## src/rtl/wb_ultrasonido_multi.sv

```systemverilog
// Wishbone slave driving NCH HC-SR04 class rangers: hardware trigger pulse, echo width
// timing with timeout, latched per-channel results, status/irq, auto re-measure and a LED.
module wb_ultrasonido_multi #(
  parameter int NCH         = 4,
  parameter int TRIG_CYCLES = 500,
  parameter int TIMEOUT     = 135000,
  parameter int HOLDOFF     = 3000000
) (
  input  logic           clk,
  input  logic           reset,
  input  logic           wb_stb_i,
  input  logic           wb_cyc_i,
  input  logic           wb_we_i,
  input  logic [31:0]    wb_adr_i,
  input  logic [3:0]     wb_sel_i,
  input  logic [31:0]    wb_dat_i,
  output logic [31:0]    wb_dat_o,
  output logic           wb_ack_o,
  output logic [NCH-1:0] trig,
  input  logic [NCH-1:0] echo,
  output logic           led,
  output logic           irq
);

  // One counter serves both the trigger pulse and the echo timing, so size it for the longer.
  localparam int CMAX = (TIMEOUT > TRIG_CYCLES) ? TIMEOUT : TRIG_CYCLES;
  localparam int CW   = $clog2(CMAX + 1);
  localparam int HW   = $clog2(HOLDOFF + 1);

  localparam logic [CW-1:0] TRIG_LAST = CW'(TRIG_CYCLES - 1);
  localparam logic [CW-1:0] TMO_LAST  = CW'(TIMEOUT - 1);
  localparam logic [CW-1:0] TMO_MAX   = CW'(TIMEOUT);
  localparam logic [HW-1:0] HOLD_LAST = HW'(HOLDOFF - 1);

  typedef enum logic [2:0] {
    S_IDLE,
    S_TRIG,
    S_WAIT,
    S_MEAS,
    S_DONE
  } state_t;

  state_t        state_q  [NCH];
  state_t        state_d  [NCH];
  logic [CW-1:0] cnt_q    [NCH];
  logic [CW-1:0] cnt_d    [NCH];
  logic [CW-1:0] result_q [NCH];
  logic [CW-1:0] result_d [NCH];
  logic [HW-1:0] hold_q   [NCH];
  logic [HW-1:0] hold_d   [NCH];

  logic [NCH-1:0] pend_tmo_q, pend_tmo_d;
  logic [NCH-1:0] done_q, done_d;
  logic [NCH-1:0] tmo_q, tmo_d;
  logic [NCH-1:0] trig_q, trig_d;
  logic [NCH-1:0] sync_q, echo_q;
  logic [NCH-1:0] busy, start, set_done, set_tmo;

  logic        ack_q, ack_d;
  logic        auto_q, auto_d;
  logic        ie_q, ie_d;
  logic        led_q, led_d;
  logic [31:0] dat_q, dat_d;
  logic [31:0] rdata;

  logic       req, wr, rd;
  logic       ctrl_wr, status_wr, led_wr;
  logic [5:0] word;
  logic       unused_bits;

  // A request is accepted only when no ack is pending, so acks can never be back-to-back.
  assign req       = wb_stb_i & wb_cyc_i & ~ack_q;
  assign wr        = req & wb_we_i;
  assign rd        = req & ~wb_we_i;
  assign word      = wb_adr_i[7:2];
  assign ctrl_wr   = wr && (word == 6'd0);
  assign status_wr = wr && (word == 6'd1);
  assign led_wr    = wr && (word == 6'd2);

  assign unused_bits = ^{wb_sel_i, wb_adr_i[31:8], wb_adr_i[1:0], wb_dat_i};

  always_comb begin
    for (int i = 0; i < NCH; i++) begin
      state_d[i]    = state_q[i];
      cnt_d[i]      = cnt_q[i];
      result_d[i]   = result_q[i];
      hold_d[i]     = '0;
      pend_tmo_d[i] = pend_tmo_q[i];
      set_done[i]   = 1'b0;
      set_tmo[i]    = 1'b0;
      busy[i]       = (state_q[i] != S_IDLE);
      start[i]      = (ctrl_wr && wb_dat_i[i]) ||
                      (auto_q && (state_q[i] == S_IDLE) && (hold_q[i] == HOLD_LAST));

      case (state_q[i])
        S_IDLE: begin
          if (start[i]) begin
            state_d[i]    = S_TRIG;
            cnt_d[i]      = '0;
            pend_tmo_d[i] = 1'b0;
          end else if (auto_q) begin
            hold_d[i] = hold_q[i] + HW'(1);
          end
        end
        S_TRIG: begin
          if (cnt_q[i] == TRIG_LAST) begin
            state_d[i] = S_WAIT;
            cnt_d[i]   = '0;
          end else begin
            cnt_d[i] = cnt_q[i] + CW'(1);
          end
        end
        S_WAIT: begin
          if (echo_q[i]) begin
            state_d[i] = S_MEAS;
            cnt_d[i]   = CW'(1);
          end else if (cnt_q[i] == TMO_LAST) begin
            state_d[i]    = S_DONE;
            cnt_d[i]      = '0;
            pend_tmo_d[i] = 1'b1;
          end else begin
            cnt_d[i] = cnt_q[i] + CW'(1);
          end
        end
        S_MEAS: begin
          // Saturate at TIMEOUT rather than counting past it.
          if (!echo_q[i]) begin
            state_d[i] = S_DONE;
          end else if (cnt_q[i] == TMO_MAX) begin
            state_d[i]    = S_DONE;
            pend_tmo_d[i] = 1'b1;
          end else begin
            cnt_d[i] = cnt_q[i] + CW'(1);
          end
        end
        S_DONE: begin
          result_d[i] = cnt_q[i];
          set_done[i] = 1'b1;
          set_tmo[i]  = pend_tmo_q[i];
          cnt_d[i]    = '0;
          state_d[i]  = S_IDLE;
        end
        default: state_d[i] = S_IDLE;
      endcase

      trig_d[i] = (state_d[i] == S_TRIG);
    end
  end

  always_comb begin
    ack_d  = req;
    auto_d = auto_q;
    ie_d   = ie_q;
    led_d  = led_q;
    done_d = done_q;
    tmo_d  = tmo_q;
    rdata  = '0;

    case (word)
      6'd0:    rdata = {22'd0, ie_q, auto_q, 8'd0};
      6'd1:    rdata = {8'd0, 8'(tmo_q), 8'(done_q), 8'(busy)};
      6'd2:    rdata = {31'd0, led_q};
      default: rdata = '0;
    endcase
    for (int i = 0; i < NCH; i++) begin
      if (word == 6'(4 + i)) rdata = {{(32 - CW){1'b0}}, result_q[i]};
    end
    dat_d = rd ? rdata : 32'd0;

    if (ctrl_wr) begin
      auto_d = wb_dat_i[8];
      ie_d   = wb_dat_i[9];
    end
    if (led_wr) led_d = wb_dat_i[0];
    if (status_wr) begin
      done_d = done_d & ~wb_dat_i[8 +: NCH];
      tmo_d  = tmo_d & ~wb_dat_i[16 +: NCH];
    end
    for (int i = 0; i < NCH; i++) begin
      if (rd && (word == 6'(4 + i))) begin
        done_d[i] = 1'b0;
        tmo_d[i]  = 1'b0;
      end
    end
    // Completion wins over a clear landing in the same cycle.
    done_d = done_d | set_done;
    tmo_d  = tmo_d | set_tmo;
  end

  always_ff @(posedge clk) begin
    if (reset) begin
      for (int i = 0; i < NCH; i++) begin
        state_q[i]  <= S_IDLE;
        cnt_q[i]    <= '0;
        result_q[i] <= '0;
        hold_q[i]   <= '0;
      end
      pend_tmo_q <= '0;
      done_q     <= '0;
      tmo_q      <= '0;
      trig_q     <= '0;
      sync_q     <= '0;
      echo_q     <= '0;
      ack_q      <= 1'b0;
      auto_q     <= 1'b0;
      ie_q       <= 1'b0;
      led_q      <= 1'b0;
      dat_q      <= '0;
    end else begin
      for (int i = 0; i < NCH; i++) begin
        state_q[i]  <= state_d[i];
        cnt_q[i]    <= cnt_d[i];
        result_q[i] <= result_d[i];
        hold_q[i]   <= hold_d[i];
      end
      pend_tmo_q <= pend_tmo_d;
      done_q     <= done_d;
      tmo_q      <= tmo_d;
      trig_q     <= trig_d;
      sync_q     <= echo;
      echo_q     <= sync_q;
      ack_q      <= ack_d;
      auto_q     <= auto_d;
      ie_q       <= ie_d;
      led_q      <= led_d;
      dat_q      <= dat_d;
    end
  end

  assign wb_ack_o = wb_stb_i & wb_cyc_i & ack_q;
  assign wb_dat_o = dat_q;
  assign trig     = trig_q;
  assign led      = led_q;
  assign irq      = ie_q & |(done_q | tmo_q);

endmodule

```

## config.mk

```make
export PLATFORM = ihp-sg13g2
export DESIGN_NAME = wb_ultrasonido_multi
export DESIGN_NICKNAME = d
export VERILOG_FILES = /design/src/rtl/wb_ultrasonido_multi.sv
export SDC_FILE = /design/constraint.sdc
export NUM_CORES = 1
export LEC_CHECK = 0
export BUFFER_PORTS_ARGS = -buffer_cell sg13g2_buf_2
export CAP_MARGIN = 0
export CORE_MARGIN = 22
export CORE_UTILIZATION = 55
export CTS_CLUSTER_SIZE = 6
export DETAILED_ROUTE_END_ITERATION = 7
export GPL_TIMING_DRIVEN = 0
export MAX_ROUTING_LAYER = Metal4
export PLACE_DENSITY = 0.76
export REMOVE_ABC_BUFFERS = 1
export SYNTH_ARGS = -nofsm -noshare
export SYNTH_HDL_FRONTEND = slang
export SYNTH_SLANG_ARGS = --single-unit
```

## constraint.sdc

```tcl
create_clock -name clk -period 3.5 [get_ports clk]
set_input_delay 0.7 -clock clk [delete_from_list [all_inputs] [get_ports clk]]
set_output_delay 0.7 -clock clk [all_outputs]
set_load 0.01 [all_outputs]
```

### After elaboration in Yosys (flattened, before gate mapping)

Memory sizes are Yosys's and may differ from the RTL's.
Index checks and enable logic that the tools add are counted.
Widths: inputs -> output; s select.

* bits in registers: 48
* memory bits (writable): 244
* input port bits: 77
* output and inout bits: 39
* memories kept: 4

Memory list
* hold_q: words 4, width 22, rd ports 4, clocked after Yosys merged registers in 0, wr ports 4, RTL line 49 `logic [HW-1:0] hold_q [NCH];`
* cnt_q: words 4, width 18, rd ports 4, clocked after Yosys merged registers in 0, wr ports 4, RTL line 45 `logic [CW-1:0] cnt_q [NCH];`
* result_q: words 4, width 18, rd ports 4, clocked after Yosys merged registers in 0, wr ports 4, RTL line 47 `logic [CW-1:0] result_q [NCH];`
* state_q: words 4, width 3, rd ports 4, clocked after Yosys merged registers in 0, wr ports 4, RTL line 43 `state_t state_q [NCH];`

* $add $sub $neg: 8
* equality and inequality tests: 62
* muxes and demuxes: 138
* bitwise gates (word level): 32
* reduce and logical (&&, ||, !) cells: 43

Operator list (number)
* $mux 18: 40
* $pmux 18 s5: 4
* $mux 22: 16
* $eq 18x18->1 const B: 8
* $add 22x1->22 const B: 4
* $eq 22x22->1 const B: 4
* $mux 3: 28
* $add 18x1->18 const B: 4
* $eq 18x9->1 const B: 4
* $pmux 20 s3: 1
* $pmux 3 s4: 4
* $ne 2x2->1 const B: 20
* $mux 1: 39
* $eq 3x1->1 const B: 8
* $eq 3x2->1 const B: 8
* $eq 6x3->1 const B: 4
* $reduce_and 6->1: 4
* $reduce_bool 3->1: 8
* $logic_and 1x1->1: 19
* $or 1x1->1: 16
* $eq 3x3->1 const B: 4
* $logic_not 3->1: 4
* $or 4x4->4: 3
* $pmux 1 s3: 4
* 12 further kinds: 25

### Logic depth before layout (Yosys ltp)

Gate-level depths: netlist of run 1.

* word-level depth: 9
* depth in mapped cells: 10
* gate-level depth less buffers: 7

### Worst setup path before layout of run 1

No wires, ideal clock.

* path kind: in2reg
* start point: input wb_adr_i[6]
* end point: memory cnt_q[0][1] (netlist bit)
* data arrival time: 1.958 ns
* required time: 3.374 ns
* setup slack: 1.416 ns
* stages on the path: 10
* path buffers: 3
* cell sequence: or3_1 -> buf_1 -> nor4_2 -> a21o_1 -> o21ai_1 -> buf_2 -> or2_1 -> buf_2 -> or4_1 -> a21oi_1

RTL lines
* start, declared: RTL line 14 `input logic [31:0] wb_adr_i,`
* end, declared: RTL line 45

==> results of run 1 <==
[area by class of cell]
| cell class | count | area, um2 |
|---|---|---|
| fill | 2401 | 17100 |
| sequential | 292 | 14300 |
| multi-input combinational | 1237 | 11900 |
| clock buffer | 65 | 2750 |
| tie | 304 | 2210 |
| timing repair buffer | 170 | 1330 |
| inverter | 65 | 354 |
| clock inverter | 1 | 7.26 |
[state kept, by name (all words and copies together) (netlist names), 12 cells and up]
signal / count
hold_q: 88
cnt_q: 72
result_q: 72
state_q: 12
wb_dat_o: 20
[worst max-delay path by stage]
stage | end | slack (ns)
after floorplan | cnt_q[3][7] | 1.38
after global placement | cnt_q[3][16] | 0.23
after detailed placement | cnt_q[3][7] | 0.37
after CTS | cnt_q[3][7] | 0.73
after global routing | cnt_q[3][7] | 0.52
final | cnt_q[3][7] | 0.67
[power breakdown]
| part | internal, mW | switching, mW | total, mW |
|---|---|---|---|
| Combinational | 0.0217 | 0.0878 | 0.110 |
| Clock | 2.49 | 1.11 | 3.60 |
| Sequential | 4.53 | 0.00250 | 4.53 |
| Total | 7.04 | 1.20 | 8.24 |
[per-stage QoR]
step / hold slack (ns) / instances / instance area, um2 / setup slack (ns) / utilization
3_3_place_gp: 0.248 / 1951 / 29200 / 0.225 / 0.585
4_1_cts: 0.258 / 2134 / 32800 / 0.732 / 0.658
3_5_place_dp: 0.251 / 2068 / 30100 / 0.372 / 0.602
2_1_floorplan: 0.243 / 1898 / 28700 / 1.38 / -
6_report: 0.249 / 2134 / 32800 / 0.672 / 0.658
5_1_grt: 0.261 / 2134 / 32800 / 0.525 / 0.658
[logic make-up (layout without fill, tap and decap cells)]
logic type      Yosys count  after routing  share of synthesized area
simple gates            847            847                      0.266
other cells               2            304                   0.000525
flops                   292            292                      0.517
compound gates          246            246                     0.0864
buf+inv                 214            301                     0.0530
xor+xnor                136            136                     0.0714
mux                       8              8                    0.00525
[synthesized netlist by cell type (29+ instances only)]
| cell | n | share of area |
|---|---|---|
| dfrbpq_1 | 292 | 0.52 |
| and2_1 | 58 | 0.019 |
| o21ai_1 | 39 | 0.013 |
| buf_1 | 138 | 0.036 |
| nand2_1 | 249 | 0.065 |
| nor3_1 | 69 | 0.023 |
| nor2_1 | 190 | 0.050 |
| nand2b_1 | 29 | 0.0095 |
| nor4_1 | 48 | 0.019 |
| xnor2_1 | 83 | 0.044 |
| xor2_1 | 53 | 0.028 |
| nand4_1 | 35 | 0.014 |
| nand3_1 | 57 | 0.019 |
| a21oi_1 | 143 | 0.047 |
| inv_1 | 65 | 0.013 |
| a22oi_1 | 47 | 0.018 |
[metal layers]
| metal | wire [um] | part of all wire | global-route usage |
|---|---|---|---|
| Metal2 | 27800 | 0.53 | 0.247 |
| Metal5 | 0 | 0 | - |
| Metal3 | 22100 | 0.42 | 0.142 |
| Metal4 | 2450 | 0.047 | 0.00216 |
[cell usage in the layout (no fill, tap or decap), types with 57 or more instances in the layout]
cell type and n:
nor2_1 190, tiehi 292, dfrbpq_1 292, inv_1 65, a21oi_1 143, and2_1 58
nand2_1 249, buf_1 117, nand3_1 57, xnor2_1 83, nor3_1 69
[worst max-delay path: cells and delay by family]
kind,cells,cell delay [ns]
compound gates,3,0.53
buf+inv,3,0.42
simple gates,4,1.36
==> flow_summary_export.csv, run 1 <==
group,metric,value,unit
sta,hold_violations,0,
detailed_routing,drt_iter0_markers,788,
setup_path,worstPathCellList,"buf_2 -> nand3b_1 -> nor4_2 -> a21oi_1 -> a21o_1 -> buf_1 -> buf_1 -> nor4_1 -> a21oi_1 -> nor4_1",
placement,gp_congestion,0.627,
clock_network,cts_buffers,58,
placement,io_buffers,53,
sta,drv_fanout,0,
power,power_density,251,nW/um2
sta,rsz0062_at_grt,"false",
setup_path,r2r-start,"ack_q",
sta,worstMarginPinSlew,0.643,ns
worst_hold_path,whs_path_depth,1,
cells_and_area,nNetsFinal,2205,
synth,yosys_warnings,1,
placement,dp_hpwl,40.5,mm
grt,grt_pass1_wl,82.7,mm
clock_network,cts_tree,"built",
setup_path,crit_type,"in -> reg",
flow_run,maxCapViolations,0,
power,peakVddDrop,0.00510,V
detailed_routing,vias,12700,
setup_path,r2r_end,"cnt_q[3][7]",
detailed_routing,drt_pass1_iterations,8,
setup_path,setup.worst_path.start,"wb_stb_i",
floorplan,die_w,268,um
floorplan,tap_cells,0,
synth,ys_seq_area_frac,0.517,
detailed_routing,post_drt_wl_per_cell,24.6,um
synth,synth_flop_cell,"dfrbpq_1",
clock_network,clk_path_buf_depth,3,
clock_network,clk_latency,0.34,ns
setup_path,startpoint_type,"primary input",
floorplan,die_height,268,um
sta,worst_clock_skew,0.0122,ns
sta,setup_viol,0,
cells_and_area,syn_to_final_growth,18.7,%
clock_network,cts_sinks,292,
grt,grt-ovfl-total,0,
worst_hold_path,worstHoldStart,"sync_q[1]",
clock_network,clock-root-buffer,"buf_8",
setup_path,cp_slowest_cell,"nor4_2",
worst_hold_path,hp-class,"reg -> reg",
clock_network,cts_hold_buffers,0,
clock_network,path_clk_slew,0.02,ns
sta,tns,0,ns
synth,synth_seq_cells,292,
cells_and_area,diodes,0,
power,power_leakage,1240,nW
setup_path,path_max_fanout,8,
synth,synth_cell_types,33,
clock_network,htreeDepth,3,
worst_hold_path,min_to,"echo_q[1]",
setup_path,cp_data_required_time,3.68,ns
floorplan,ios,116,
setup_path,end_kind,"flop",
detailed_routing,finalWirelength,52.4,mm
grt,globalRouteTotalUtil,0.131,
detailed_routing,drc_errors,0,
clock_network,cts_setup_buffers,0,
setup_path,r2r_cells,9,
floorplan,std_cell_rows,59,
sta,fmax,0.354,GHz
power,total_power,8.24,mW
sta,finalCritPeriodShare,0.808,
detailed_routing,detail-route-antenna-nets,0,
sta,slew_violations,0,
grt,grt_max_degree,9,
clock_network,cts_resized,0,
grt,antenna_found_initial,0,
cells_and_area,layout-drive-gt1-share,0.0586,
status,status,"finished, final reports clean",
setup_path,cp.arrival,3.01,ns
sta,max-slew-margin-rel,0.744,
floorplan,start_util,0.554,
floorplan,die_area,71900,um2
synth,syn_area,27600,um2
grt,grt_pass1_vias,12600,
synth,synthCells,1745,
setup_path,max_stage_delay,0.60,ns
setup_path,reg2reg_slack,0.91,ns
synth,syn_avg_cell_area,15.8,um2
detailed_routing,viasPerCell,5.94,
floorplan,fp.coreArea,49900,um2
sta,post-route-min-period,2.83,ns
Note: power is estimated with default switching activity, not from simulation.
==> run 2: changes to the inputs <==
Settings changed: ABC_AREA set to 1, CORE_UTILIZATION 55 to 54, PLACE_DENSITY 0.76 to 0.78.
Clock period 3.5 ns to 2.55 ns, I/O delays scaled along.
==> flow_summary_export.csv, run 2 <==
group,metric,value,unit
power,seq_power_share,0.551,
setup_path,path_max_fanout,8,
cells_and_area,layout-drive-gt1-share,0.0756,
floorplan,start_util,0.551,
cells_and_area,top_register,"hold_q",
sta,worst_clock_skew,0.00771,ns
synth,synthCells,1716,
synth,yosys-top-cells-count,"dfrbpq_1 (292), nor2_1 (261), inv_1 (243)",
floorplan,std_cell_rows,57,
detailed_routing,finalWirelength,50.7,mm
synth,synth.largest_area_cell,"dfrbpq_1",
grt,grt_pass1_wl,80.0,mm
grt,grt_pass1_vias,12400,
clock_network,cts_buffers,58,
floorplan,die_height,263,um
worst_hold_path,hp-class,"reg -> reg",
sta,slew_violations,0,
clock_network,cts_tree,"built",
cells_and_area,multi_input_area,9820,um2
cells_and_area,regArea,14300,um2
sta,hold_violations,0,
cells_and_area,layout_common_cells,"dfrbpq_1 (292), tiehi (292), nor2_1 (261)",
setup_path,crit_type,"in -> reg",
detailed_routing,detail-route-antenna-nets,0,
power,switching_share,0.144,
cells_and_area,fillers,2299,
cells_and_area,diodes,0,
detailed_routing,vias,12500,
floorplan,die_area,69400,um2
synth,ys_seq_area_frac,0.550,
setup_path,cp_top_family,"buffers and inverters",
sta,worstMarginPinSlew,0.526,ns
clock_network,path_clk_slew,0.02,ns
synth,synth_seq_cells,292,
power,power_density,358,nW/um2
cells_and_area,nNetsFinal,2226,
power,total_power,11.3,mW
power,combPwrFrac,0.013,
setup_path,end_kind,"flop",
setup_path,worstPathCellList,"buf_2 -> buf_1 -> buf_1 -> buf_1 -> buf_1 -> inv_1 -> buf_1 -> buf_1 -> buf_1 -> nand3_1 -> buf_1 -> buf_1 -> nor3_1",
floorplan,ios,116,
grt,globalRouteTotalUtil,0.133,
synth,syn_area,26000,um2
sta,post-route-min-period,2.35,ns
synth,syn_avg_cell_area,15.1,um2
synth,netlist_top_cells_area,"dfrbpq_1 (55%), nor2_1 (7.3%), nor3_1 (5.4%), inv_1 (5.1%), a21oi_1 (4.9%)",
sta,fmax,0.425,GHz
power,power.internal,9.66,mW
clock_network,cts_hold_buffers,0,
synth,yosys_warnings,1,
power,pwr-share-clk,0.436,
clock_network,cts_sinks,292,
detailed_routing,post_drt_wl_per_cell,23.5,um
setup_path,crit_path_frequent_cell,"buf_1",
cells_and_area,top_regs,"hold_q x88, cnt_q x72, result_q x72",
grt,antenna_found_initial,0,
power,switchingPower,1.62,mW
detailed_routing,drt_iter0_markers,707,
power,peakVddDrop,0.00778,V
placement,io_buffers,53,
flow_run,maxCapViolations,0,
setup_path,critical_path_buf_inv_count,11,
synth,synth_flop_cell,"dfrbpq_1",
sta,setup_viol,0,
grt,grt-ovfl-total,0,
setup_path,max_stage_delay,0.23,ns
clock_network,clock-root-buffer,"buf_8",
detailed_routing,viasPerCell,5.82,
sta,tns,0,ns
sta,finalCritPeriodShare,0.923,
detailed_routing,drc_errors,0,
floorplan,tap_cells,0,
clock_network,clk_latency,0.33,ns
clock_network,clk_path_buf_depth,3,
sta,rsz0062_at_grt,"false",
status,status,"finished, final reports clean",
placement,dp_hpwl,39.1,mm
power,power_leakage,1140,nW
grt,grt_max_degree,9,
cells_and_area,syn_to_final_growth,21.4,%
clock_network,htreeDepth,3,
setup_path,cp_data_required_time,2.74,ns
floorplan,fp.coreArea,47200,um2
floorplan,die_w,263,um
cells_and_area,largest_reg_flops,88,
sta,drv_fanout,0,
synth,netlist.area_leader.share,0.550,
synth,synth_most_common_cell,"dfrbpq_1",
placement,gp_congestion,0.612,
synth,synth_cell_types,30,
sta,max-slew-margin-rel,0.790,
setup_path,startpoint_type,"primary input",
setup_path,cp_slowest_cell,"buf_1",
setup_path,cp.arrival,2.54,ns
detailed_routing,drt_pass1_iterations,5,
[run 2: cell types whose count changed after synthesis, sizes merged, moves of 14 or more]
cell,previous run,this run
and4,15,0
nor3,70,169
inv,65,244
nor2,190,264
o21ai,39,116
or4,17,0
or2,26,0
xor2,53,0
nor4,51,24
and2,58,13
xnor2,83,6
buf,149,71
nor2b,24,38
nand2,249,159
[run 2: cell type report]
type,instances,share of cell area
Sequential cell,292,0.453
Multi-Input combinational cell,1107,0.311
Clock buffer,65,0.0872
Tie cell,304,0.0699
Inverter,244,0.0422
Timing Repair Buffer,142,0.0358
Clock inverter,1,0.000230
[run 2: kinds of logic (layout without fill, tap and decap cells)]
group / after synthesis / in the layout / share of synthesized area
flops: 292 / 292 / 0.550
buf+inv: 315 / 452 / 0.0712
compound gates: 311 / 311 / 0.114
xor+xnor: 6 / 6 / 0.00335
simple gates: 790 / 790 / 0.261
other cells: 2 / 304 / 0.000558
[run 2: power groups by stage]
stage / clock network (mW) / registers [mW] / logic (mW)
finish: 4.92 / 6.22 / 0.146
global route: 5.13 / 6.21 / 0.166
CTS: 4.95 / 6.22 / 0.135
detailed placement: 0 / 6.27 / 0.134
global placement: 0 / 6.27 / 0.123
floorplan: 0 / 6.27 / 0.0817
[run 2: timing repair]
action	in CTS	in global routing
setup buffers	0	0
gates resized for setup	0	2
endpoints found under the setup margin	0	2
[run 2: path summary, 6_finish.rpt]
check	start	end	slack, ns	depth (start not counted)
min	sync_q[2]	echo_q[2]	0.25	1
min reg2reg	sync_q[2]	echo_q[2]	0.25	1
max reg2reg	state_q[0][2]	cnt_q[0][17]	0.39	14
max	reset	hold_q[2][10]	0.20	13
[run 2: stage by stage]
stage	utilization	cell area, um2	hold slack, ns	setup WS, ns	std cells
6_report	0.669	31600	0.252	0.195	2155
5_1_grt	0.669	31600	0.257	0.0113	2155
4_1_cts	0.669	31600	0.252	0.156	2155
3_5_place_dp	0.610	28800	0.249	-0.199	2089
3_3_place_gp	0.597	28100	0.249	-1.93	2000
2_1_floorplan	-	27700	0.243	-0.159	1947
[run 2: layer usage]
metal   wire length (um)  global-route usage  up-vias
Metal1                 -                   -     6492
Metal2             26400               0.247     5599
Metal3             21200               0.143      441
Metal4              3100             0.00470        0
Metal5                 0                   -        -
==> run 3: changes to the inputs <==
--- a/config.mk
+++ b/config.mk
@@ -7,8 +7,9 @@
 export LEC_CHECK = 0
 export ABC_AREA = 1
-export BUFFER_PORTS_ARGS = -buffer_cell sg13g2_buf_2
+export BUFFER_PORTS_ARGS = -buffer_cell sg13g2_buf_4
 export CAP_MARGIN = 0
 export CORE_MARGIN = 22
 export CORE_UTILIZATION = 54
+export CTS_CLUSTER_DIAMETER = 50
 export CTS_CLUSTER_SIZE = 6
 export DETAILED_ROUTE_END_ITERATION = 7
==> constraint.sdc (replaced) <==
create_clock -name clk -period 2.55 [get_ports clk]
set_input_delay 0.51 -clock clk [delete_from_list [all_inputs] [get_ports clk]]
set_output_delay 0.51 -clock clk [all_outputs]
set_load 0.02 [all_outputs]
==> flow_summary_export.csv, run 3 (synthesis gave the netlist of run 2 again) <==
group,metric,value,unit
status,status,"finished, final reports clean",
setup_path,reg2reg_slack,0.35,ns
cells_and_area,largest_reg_flops,88,
grt,grt_max_degree,9,
sta,slew_violations,0,
cells_and_area,top_register,"hold_q",
worst_hold_path,hp-class,"reg -> reg",
floorplan,die_height,263,um
clock_network,cts_tree,"built",
placement,io_buffers,53,
grt,grt_pass1_wl,79.6,mm
detailed_routing,viasPerCell,5.75,
detailed_routing,detail-route-antenna-nets,0,
floorplan,fp.coreArea,47200,um2
clock_network,clk_latency,0.33,ns
placement,gp_congestion,0.610,
setup_path,r2r_end,"cnt_q[0][17]",
cells_and_area,layout_common_cells,"dfrbpq_1 (292), tiehi (292), nor2_1 (261)",
setup_path,crit_path_frequent_cell,"buf_1",
sta,rsz0062_at_grt,"false",
grt,grt_pass1_vias,12500,
clock_network,clock-root-buffer,"buf_8",
floorplan,std_cell_rows,57,
detailed_routing,vias,12500,
floorplan,die_area,69400,um2
setup_path,worstPathCellList,"buf_4 -> buf_1 -> buf_1 -> buf_1 -> buf_1 -> inv_1 -> buf_1 -> buf_1 -> buf_1 -> nand2_1 -> buf_1 -> inv_1 -> nand4_1 -> nor3_1",
cells_and_area,diodes,0,
cells_and_area,syn_to_final_growth,22.9,%
worst_hold_path,min_to,"echo_q[2]",
sta,hold_slack,0.256,ns
sta,worst_slack,0.146,ns
setup_path,cp_slowest_cell,"buf_1",
cells_and_area,nNetsFinal,2229,
setup_path,path_max_fanout,8,
clock_network,cts_sinks,292,
sta,drv_fanout,0,
sta,fmax,0.416,GHz
clock_network,cts_buffers,62,
sta,worst_clock_skew,0.0130,ns
cells_and_area,layout-drive-gt1-share,0.0770,
worst_hold_path,whs_path_depth,1,
sta,hold_violations,0,
clock_network,clk_path_buf_depth,3,
setup_path,r2r-start,"ack_q",
sta,worstMarginPinSlew,0.489,ns
clock_network,cts_resized,0,
sta,setup_viol,0,
setup_path,cp_data_required_time,2.71,ns
clock_network,cts_setup_buffers,0,
power,power_density,357,nW/um2
floorplan,die_w,263,um
grt,grt-ovfl-total,0,
setup_path,startpoint_type,"primary input",
placement,post-place-ws,-0.200,ns
detailed_routing,finalWirelength,49.9,mm
sta,post-route-min-period,2.40,ns
setup_path,crit_type,"in -> reg",
power,power_leakage,1130,nW
grt,globalRouteTotalUtil,0.132,
placement,placed_cells,2088,
sta,max-slew-margin-rel,0.805,
detailed_routing,drt_iter0_markers,777,
clock_network,path_clk_slew,0.02,ns
power,peakVddDrop,0.0183,V
floorplan,start_util,0.551,
flow_run,maxCapViolations,0,
clock_network,cts_hold_buffers,0,
setup_path,r2r_cells,14,
cells_and_area,layout.cells.non_filler,2169,
worst_hold_path,worstHoldStart,"sync_q[2]",
detailed_routing,drt_pass1_iterations,4,
detailed_routing,post_drt_wl_per_cell,23.0,um
clock_network,htreeDepth,3,
setup_path,max_stage_delay,0.21,ns
sta,finalCritPeriodShare,0.943,
placement,dp_hpwl,38.5,mm
floorplan,ios,116,
setup_path,end_kind,"flop",
cells_and_area,top_regs,"hold_q x88, cnt_q x72, result_q x72",
floorplan,tap_cells,0,
grt,antenna_found_initial,0,
setup_path,cp.arrival,2.57,ns
detailed_routing,drc_errors,0,
-- run 3: cell count changes in the layout (fill, tap and decap cells not counted) --
cell | previous run | this run
inv_4 | 0 | 1
buf_8 | 9 | 10
buf_4 | 0 | 53
buf_2 | 54 | 0
inv_1 | 242 | 252
inv_2 | 3 | 6
-- run 3: worst max-delay path by stage --
stage	from	to	slack [ns]	depth (start not counted)
global placement	reset	hold_q[2][21]	-1.72	6
floorplan	reset	hold_q[2][21]	-0.16	5
finish	reset	wb_dat_o[18]	0.15	14
global route	wb_adr_i[6]	cnt_q[0][17]	0.002	15
CTS	reset	wb_dat_o[6]	0.16	13
detailed placement	reset	wb_dat_o[6]	-0.20	13
-- run 3: critical path, delay by kind of cell --
family	cells	cell delay, ns
buffers and inverters	11	1.66
and+or+nand+nor	3	0.40
-- run 3: area by class of cell --
| class | instances | area, um2 |
|---|---|---|
| tie cells | 304 | 2210 |
| clock buffers | 66 | 2780 |
| clock inverters | 15 | 96.2 |
| repair buffers | 141 | 1410 |
| inverters | 244 | 1330 |
| multi-input cells | 1107 | 9820 |
| flip-flops and latches | 292 | 14300 |
| fillers | 2266 | 15200 |
-- run 3: per-layer routing --
layer	track usage	wire (um)
Metal2	0.241	26200
Metal3	0.146	21300
Metal4	0.00289	2370
Metal5	-	0
-- run 3: per-stage QoR --
stage / power [mW] / setup TNS (ns) / instance area [um2] / util
floorplan: 6.35 / -3.17 / 27700 / -
global placement: 6.40 / -148.70 / 28400 / 0.603
detailed placement: 6.41 / -3.06 / 29100 / 0.616
CTS: 11.4 / 0 / 31900 / 0.677
global route: 11.6 / 0 / 31900 / 0.677
finish: 11.4 / 0 / 31900 / 0.677
-- run 3: power by group --
group / internal (mW) / switching (mW)
clock: 3.47 / 1.55
sequential: 6.21 / 0.00304
combinational: 0.0354 / 0.121
total: 9.72 / 1.67
